$ cat src/rtl/mem_access_unit_if.sv
// ============================================================================
// Module      : mem_access_unit_if
// Description : Pipeline-side request and memory-bus signal bundle for
//               mem_access_unit.
// Revision    : 1.0 - initial release
// ============================================================================
`default_nettype none

interface mem_access_unit_if;
    logic        mem_read;
    logic        mem_write;
    logic [31:0] addr;
    logic [31:0] wdata;
    logic [31:0] rdata;
    logic        stall;
    logic        done;
    logic        err;
    logic        bus_req;
    logic        bus_we;
    logic [31:0] bus_addr;
    logic [31:0] bus_wdata;
    logic        bus_ack;
    logic [31:0] bus_rdata;

    // The access unit itself.
    modport slave (
        input  mem_read, mem_write, addr, wdata, bus_ack, bus_rdata,
        output rdata, stall, done, err, bus_req, bus_we, bus_addr, bus_wdata
    );

    // Pipeline control plus memory responder, as seen from outside the unit.
    modport master (
        output mem_read, mem_write, addr, wdata, bus_ack, bus_rdata,
        input  rdata, stall, done, err, bus_req, bus_we, bus_addr, bus_wdata
    );
endinterface

`default_nettype wire

$ cat src/rtl/mem_access_unit.sv
// ============================================================================
// Module      : mem_access_unit
// Description : Single-outstanding LW/SW memory access FSM with bus timeout.
//               Optional macro MEM_ACCESS_ALIGN_CHECK_EN rejects misaligned
//               addresses instead of forcing word alignment.
// Revision    : 1.0 - initial release
// ============================================================================
`default_nettype none

module mem_access_unit #(
    parameter int unsigned TIMEOUT = 15
) (
    input  wire logic         clk,
    input  wire logic         rst,
    mem_access_unit_if.slave  mif
);

    typedef enum logic [1:0] {
        ST_IDLE = 2'd0,
        ST_REQ  = 2'd1,
        ST_DONE = 2'd2
    } state_t;

    // Counter holds (REQ cycles elapsed - 1), so expiry is on the last allowed cycle.
    localparam logic [7:0] TMO_LAST = 8'(TIMEOUT - 1);

    state_t      state_q;
    logic [7:0]  cnt_q;
    logic [31:0] rdata_q;
    logic [31:0] bus_addr_q;
    logic [31:0] bus_wdata_q;
    logic        bus_we_q;
    logic        bus_req_q;
    logic        done_q;
    logic        err_q;

    logic [31:0] bus_addr_d;
    logic        addr_misaligned;

    assign bus_addr_d = {mif.addr[31:2], 2'b00};

`ifdef MEM_ACCESS_ALIGN_CHECK_EN
    assign addr_misaligned = (mif.addr[1:0] != 2'b00);
`else
    assign addr_misaligned = 1'b0;
`endif

    always_ff @(posedge clk or posedge rst) begin
        if (rst) begin
            state_q     <= ST_IDLE;
            cnt_q       <= 8'd0;
            rdata_q     <= 32'd0;
            bus_addr_q  <= 32'd0;
            bus_wdata_q <= 32'd0;
            bus_we_q    <= 1'b0;
            bus_req_q   <= 1'b0;
            done_q      <= 1'b0;
            err_q       <= 1'b0;
        end else begin
            case (state_q)
                ST_IDLE: begin
                    done_q <= 1'b0;
                    err_q  <= 1'b0;
                    if (mif.mem_read && mif.mem_write) begin
                        state_q <= ST_DONE;
                        done_q  <= 1'b1;
                        err_q   <= 1'b1;
                    end else if (mif.mem_read || mif.mem_write) begin
                        if (addr_misaligned) begin
                            state_q <= ST_DONE;
                            done_q  <= 1'b1;
                            err_q   <= 1'b1;
                        end else begin
                            bus_addr_q  <= bus_addr_d;
                            bus_wdata_q <= mif.wdata;
                            bus_we_q    <= mif.mem_write;
                            bus_req_q   <= 1'b1;
                            cnt_q       <= 8'd0;
                            state_q     <= ST_REQ;
                        end
                    end
                end

                ST_REQ: begin
                    // Acknowledge takes priority over a coincident timeout.
                    if (mif.bus_ack) begin
                        if (!bus_we_q) begin
                            rdata_q <= mif.bus_rdata;
                        end
                        bus_req_q <= 1'b0;
                        done_q    <= 1'b1;
                        err_q     <= 1'b0;
                        state_q   <= ST_DONE;
                    end else if (cnt_q == TMO_LAST) begin
                        bus_req_q <= 1'b0;
                        done_q    <= 1'b1;
                        err_q     <= 1'b1;
                        state_q   <= ST_DONE;
                    end else begin
                        cnt_q <= cnt_q + 8'd1;
                    end
                end

                ST_DONE: begin
                    done_q  <= 1'b0;
                    err_q   <= 1'b0;
                    state_q <= ST_IDLE;
                end

                default: begin
                    bus_req_q <= 1'b0;
                    done_q    <= 1'b0;
                    err_q     <= 1'b0;
                    state_q   <= ST_IDLE;
                end
            endcase
        end
    end

    assign mif.stall     = ((state_q == ST_IDLE) && (mif.mem_read || mif.mem_write))
                         || (state_q == ST_REQ);
    assign mif.rdata     = rdata_q;
    assign mif.done      = done_q;
    assign mif.err       = err_q;
    assign mif.bus_req   = bus_req_q;
    assign mif.bus_we    = bus_we_q;
    assign mif.bus_addr  = bus_addr_q;
    assign mif.bus_wdata = bus_wdata_q;

endmodule

`default_nettype wire

$ cat src/flat_wrapper.sv
// flat-port wrapper written by rule: the top's interface ports become plain ports
module mem_access_unit_flat 
#(
    parameter int unsigned TIMEOUT = 15
)
  (clk, rst, mif_mem_read, mif_mem_write, mif_addr, mif_wdata, mif_bus_ack, mif_bus_rdata, mif_rdata, mif_stall, mif_done, mif_err, mif_bus_req, mif_bus_we, mif_bus_addr, mif_bus_wdata);
  mem_access_unit_if mif_i ();
  input  wire logic clk;
  input  wire logic rst;
  input wire logic [$bits(mif_i.mem_read)-1:0] mif_mem_read;
  input wire logic [$bits(mif_i.mem_write)-1:0] mif_mem_write;
  input wire logic [$bits(mif_i.addr)-1:0] mif_addr;
  input wire logic [$bits(mif_i.wdata)-1:0] mif_wdata;
  input wire logic [$bits(mif_i.bus_ack)-1:0] mif_bus_ack;
  input wire logic [$bits(mif_i.bus_rdata)-1:0] mif_bus_rdata;
  output wire logic [$bits(mif_i.rdata)-1:0] mif_rdata;
  output wire logic [$bits(mif_i.stall)-1:0] mif_stall;
  output wire logic [$bits(mif_i.done)-1:0] mif_done;
  output wire logic [$bits(mif_i.err)-1:0] mif_err;
  output wire logic [$bits(mif_i.bus_req)-1:0] mif_bus_req;
  output wire logic [$bits(mif_i.bus_we)-1:0] mif_bus_we;
  output wire logic [$bits(mif_i.bus_addr)-1:0] mif_bus_addr;
  output wire logic [$bits(mif_i.bus_wdata)-1:0] mif_bus_wdata;
  assign mif_i.mem_read = mif_mem_read;
  assign mif_i.mem_write = mif_mem_write;
  assign mif_i.addr = mif_addr;
  assign mif_i.wdata = mif_wdata;
  assign mif_i.bus_ack = mif_bus_ack;
  assign mif_i.bus_rdata = mif_bus_rdata;
  assign mif_rdata = mif_i.rdata;
  assign mif_stall = mif_i.stall;
  assign mif_done = mif_i.done;
  assign mif_err = mif_i.err;
  assign mif_bus_req = mif_i.bus_req;
  assign mif_bus_we = mif_i.bus_we;
  assign mif_bus_addr = mif_i.bus_addr;
  assign mif_bus_wdata = mif_i.bus_wdata;
  mem_access_unit #(.TIMEOUT(TIMEOUT)) u_core (.clk(clk), .rst(rst), .mif(mif_i));
endmodule
$ cat config.mk
export PLATFORM = ihp-sg13g2
export DESIGN_NAME = mem_access_unit_flat
export DESIGN_NICKNAME = d
export VERILOG_FILES = /design/src/rtl/mem_access_unit_if.sv /design/src/rtl/mem_access_unit.sv /design/src/flat_wrapper.sv
export SDC_FILE = /design/constraint.sdc
export NUM_CORES = 1
export LEC_CHECK = 0
export ABC_AREA = 1
export BUFFER_PORTS_ARGS = -buffer_cell sg13g2_buf_1
export CAP_MARGIN = 30
export CORE_MARGIN = 30
export CORE_UTILIZATION = 30
export CTS_CLUSTER_SIZE = 7
export DETAILED_ROUTE_END_ITERATION = 10
export GPL_ROUTABILITY_DRIVEN = 0
export PLACE_DENSITY_LB_ADDON = 0.15
export SYNTH_ARGS = -nofsm -noshare
export SYNTH_HDL_FRONTEND = slang
export SYNTH_SLANG_ARGS = --single-unit
$ cat constraint.sdc
create_clock -name clk -period 3.18 [get_ports clk]
set_input_delay 0.636 -clock clk [delete_from_list [all_inputs] [get_ports clk]]
set_output_delay 0.636 -clock clk [all_outputs]
set_load 0.01 [all_outputs]
==> impl_metrics.ini, run 1 <==
[timing]
worst_pin_slew_ns = 0.443
setup_tns_ns = 0
hold_slack_ns = 0.290
min_period_ns = 1.69
slew_headroom_pct = 82.3
fin_worst_skew_ns = 0.00392
rsz0062_at_grt = no
setup_viol = 0
drv_slew = 0
clock.fmax_mhz = 591
fanout_violations = 1
hold_viol = 0
min_period_over_period_pct = 53.2

[clock_network]
cts_made_buffers = 17
cts_tree = built
clkTransAtPathRegs_ns = 0.03
postCtsSetupBuffers = 0
cts_resized = 0
hold_buffers = 0
clk_latency_ns = 0.30
clockBufferDepth = 2
cts_root_buf = buf_8
htree_levels = 4
clkSinkCount = 108

[floorplan]
tapCellCount = 0
die_h_um = 223
core-area_sq_um = 26400
die_x_um = 223
fp-row-count = 43
dieArea_sq_um = 49700
pin_count = 202
start_util_pct = 30.2

[synth]
netlist_instances = 299
syn_avg_cell_area_sq_um = 26.6
yosysTopAreaCell = dfrbpq_1
synth_warnings = 1
syn-cell-area_sq_um = 7960
yosys-top-cells-area = dfrbpq_1 66%, mux2_1 22%, buf_8 3.0%
synth_seq_area_share_pct = 66.5
ys_types = 19
yosys_register_bits = 108
yosys.area.top_type_share_pct = 66.5

[power_and_ir_drop]
p_leak_nw = 1080
max-vdd-ir-drop_mv = 4.61
power_density_nw_per_um2 = 529

[worst_setup_path]
crit_path_start_kind = primary input
arrival_ns = 1.87
cp_max_fo = 8
critPathKind = primary input to flop
setup.worst_path.end_class = flop
critical_path_required_ns = 3.36
reg2reg_slack_ns = 1.65

[final_layout]
final_nets = 635
fillers = 1619
final_cell_mix = 228 x buf_1, 108 x dfrbpq_1, 95 x mux2_1, 23 x nand2_1, 16 x buf_16
num_antenna_cells = 0
final_common_cell = buf_1
stdcell_area_sq_um = 10100
fin_util_pct = 38.4
syn2layout_area_growth_pct = 27.3
drive_above_1_share_pct = 4.66

[route]
post-route-drc-count = 0
wl_per_cell_um = 36.1
ant_nets = 0
drtIter0Drc = 89
totalWireLength_um = 19400
viasPerCell = 5.57
via_count = 2986
first_pass_iters = 4

[hold_path]
hp-class = flop to flop

[placement]
dpl.hpwl_um = 16100
port_buffers = 197
place_area_sq_um = 9350

[grt]
grt_start_max_net_pins = 17
overflow = 0
grt.total_usage_pct = 5.22
grt_pass1_vias = 3340
antenna_found_initial = 0
grt_pass1_wl_um = 27200

[run_status]
violations = fanout limit
status = complete, but fails checks

[job]
drv_cap = 0
==> metal layers <==
layer	global-route usage (%)	wire length, um	vias to the layer above
Metal5	0	0	-
Metal3	7.56	8000	26
Metal4	0	147	0
Metal2	14.0	11200	1381
Metal1	-	-	1579
==> sequential cells by signal, summed over array words and instances (netlist names), 2 cells and up <==
| name | cells |
|---|---|
| u_core.mif.bus_addr | 30 |
| u_core.mif.rdata | 32 |
| u_core.mif.bus_wdata | 32 |
| u_core.state_q | 2 |
| u_core.cnt_q | 8 |
==> stage by stage <==
step	total power, mW	setup WS [ns]	std cells
3_5_place_dp	4.27	1.15	515
5_1_grt	5.62	1.37	536
3_3_place_gp	4.26	1.18	515
4_1_cts	5.44	1.47	536
6_report	5.35	1.49	536
2_1_floorplan	3.74	0.481	300
==> power by group <==
part           internal [mW]  switching [mW]  total (mW)
logic                  0.660           0.629        1.29
registers               2.72           0.198        2.92
clock network          0.757           0.389        1.15
total                   4.14            1.22        5.35
==> cell usage after synthesis <==
master and count:
a21o_1 2, a21oi_1 8, buf_1 2, buf_4 1, buf_8 10, dfrbpq_1 108, inv_1 11, inv_2 1
inv_4 2, mux2_1 95, nand2_1 23, nand2_2 3, nand2b_1 4, nand3_1 9, nand3b_1 2, nor2_1 10
nor2_2 2, o21ai_1 5, tielo 1
==> logic make-up (layout without fill, tap and decap cells) <==
group / count (synthesis) / count (layout) / synth area share, %
multiplexers: 95 / 95 / 21.7
flip-flops: 108 / 108 / 66.5
other: 1 / 2 / 0.0912
AND/OR/NAND/NOR: 53 / 53 / 5.50
AO/OA/AOI/OAI: 15 / 15 / 1.80
buffers and inverters: 27 / 263 / 4.45
==> critical path, cell delays in order <==
cell     delay, ns
buf_1         0.07
nand2_1       0.06
nand2_1       0.07
nor2_2        0.16
buf_1         0.21
buf_1         0.20
buf_1         0.25
mux2_1        0.22
==> cell type report <==
class | count | area [sq um] | share of cell area, %
flip-flops and latches | 108 | 5290 | 52.3
multi-input cells | 163 | 2300 | 22.8
repair buffers | 228 | 1650 | 16.3
clock buffers | 17 | 749 | 7.40
inverters | 14 | 88.9 | 0.878
clock inverters | 4 | 21.8 | 0.215
tie cells | 2 | 14.5 | 0.143
==> final timing paths <==
check	start	to	cells after the start
worst min register to register	u_core.mif.err	u_core.mif.err	2
worst min-delay path	u_core.mif.err	u_core.mif.err	2
worst max-delay path	mif_mem_write	u_core.mif.bus_wdata[26]	8
worst max register to register	u_core.state_q[0]	u_core.mif.rdata[20]	6
min in group asynchronous	rst	u_core.mif.rdata[13]	2
max in group asynchronous	rst	u_core.mif.err	5
(Power assumes the default switching activity.)
==> run 2, diff against run 1 <==
- clock period: 3.18 -> 1.5 ns (I/O delays scaled with it)
==> run 2 against run 1 <==
The flow still finishes with violations (fanout limit); clock power increased by 110%; final cell count increased by 2.1%; sequential power increased by 110%; via count decreased by 0.17%; critical path type is now flop to flop; largest cell class unchanged.
==> impl_metrics.ini, run 2 (synthesis gave the netlist of run 1 again) <==
[clock_network]
cts_made_buffers = 17
cts_root_buf = buf_8
clkSinkCount = 108
clockBufferDepth = 2
postCtsSetupBuffers = 0
cts_resized = 0
clkTransAtPathRegs_ns = 0.03
htree_levels = 4
cts_tree = built
hold_buffers = 0
clk_latency_ns = 0.30

[final_layout]
final_nets = 646
syn2layout_area_growth_pct = 28.8
final_cell_mix = 231 x buf_1, 108 x dfrbpq_1, 95 x mux2_1, 23 x nand2_1, 16 x buf_16
multi_input_area_sq_um = 2300
fillers = 1606
num_antenna_cells = 0
register_area_sq_um = 5290
final_common_cell = buf_1
drive_above_1_share_pct = 6.22

[run_status]
violations = fanout limit
status = complete, but fails checks

[timing]
clock.fmax_mhz = 871
setup_tns_ns = 0
fanout_violations = 1
worst_pin_slew_ns = 0.232
hold_viol = 0
slew_headroom_pct = 90.8
fin_worst_skew_ns = 0.00375
rsz0062_at_grt = no
setup_viol = 0
min_period_over_period_pct = 76.6
min_period_ns = 1.15
drv_slew = 0

[grt]
grt_start_max_net_pins = 17
grt.total_usage_pct = 5.17
overflow = 0
grt_pass1_vias = 3434
antenna_found_initial = 0
grt_pass1_wl_um = 27200

[worst_setup_path]
cp-startpoint = u_core.state_q[0]
setup.worst_path.end_class = flop
critical_path_required_ns = 1.68
rr_startpoint = u_core.state_q[0]
critPathKind = flop to flop
critPathTopFamily = buffers and inverters
crit_path_start_kind = flop
crit_path_cell_trace = nor2_2, nand2_1, nor2_2, buf_8, buf_1, mux2_1
cp_max_fo = 8
cpPeakStageDelay_ns = 0.21
cp_num_buf_inv = 2
slowest_stage = buf_1
crit_top_cell = nor2_2
arrival_ns = 1.33

[floorplan]
core-area_sq_um = 26400
die_x_um = 223
pin_count = 202
die_h_um = 223
dieArea_sq_um = 49700
start_util_pct = 30.2
tapCellCount = 0
fp-row-count = 43

[job]
drv_cap = 0

[hold_path]
hold_start = mif_addr[5]
hp-class = primary input to flop

[power_and_ir_drop]
power_density_nw_per_um2 = 1110
p_leak_nw = 1070
finalPower_mw = 11.4
max-vdd-ir-drop_mv = 18.6

[route]
ant_nets = 0
drtIter0Drc = 77
via_count = 2981
totalWireLength_um = 19000
wl_per_cell_um = 34.8
first_pass_iters = 4
post-route-drc-count = 0
viasPerCell = 5.45

[placement]
dpl.hpwl_um = 16100
port_buffers = 197
run 2: cell type report:
type                       instances  share of cell area, %
clock buffer                      17                   7.31
inverter                          14                  0.885
multi-input combinational        163                   22.5
timing repair buffer             239                   17.3
sequential                       108                   51.6
tie                                2                  0.142
clock inverter                     4                  0.212
run 2: metrics by stage:
stage | cells | hold slack, ns | utilization (%) | area [sq um] | setup slack [ns]
detailed placement | 526 | 0.299 | 35.9 | 9480 | 0.130
CTS | 547 | 0.155 | 38.9 | 10200 | 0.320
finish | 547 | 0.189 | 38.9 | 10200 | 0.352
floorplan | 300 | 0.281 | - | 7970 | 0.0465
global route | 547 | 0.156 | 38.9 | 10200 | 0.238
global placement | 526 | 0.288 | 35.9 | 9480 | 0.155
run 2: final timing paths:
| check | to | slack [ns] | depth (start not counted) |
|---|---|---|---|
| min | u_core.mif.bus_addr[5] | 0.19 | 2 |
| min reg2reg | u_core.mif.err | 0.30 | 2 |
| max reg2reg | u_core.mif.bus_wdata[20] | 0.35 | 6 |
| min in group asynchronous | u_core.mif.bus_addr[26] | 0.37 | 3 |
| max in group asynchronous | u_core.mif.bus_wdata[14] | 0.72 | 4 |
| max | u_core.mif.bus_wdata[20] | 0.35 | 6 |
run 2: metal layers:
layer	up-vias	GRT usage [%]	routed length, um
Metal4	0	0	49
Metal3	9	7.90	8120
Metal1	1609	-	-
Metal5	-	0	0
Metal2	1363	13.4	10900
run 2: where the power goes:
group          switching [mW]  internal [mW]
registers               0.414           5.77
clock network           0.802           1.60
logic                    1.33           1.44
run 2: worst register-to-register path, delay by kind of cell, from the launching register on:
kind,cells,stage delay [ns]
flops,1,0.20
buf+inv,2,0.33
mux,1,0.21
simple gates,3,0.29
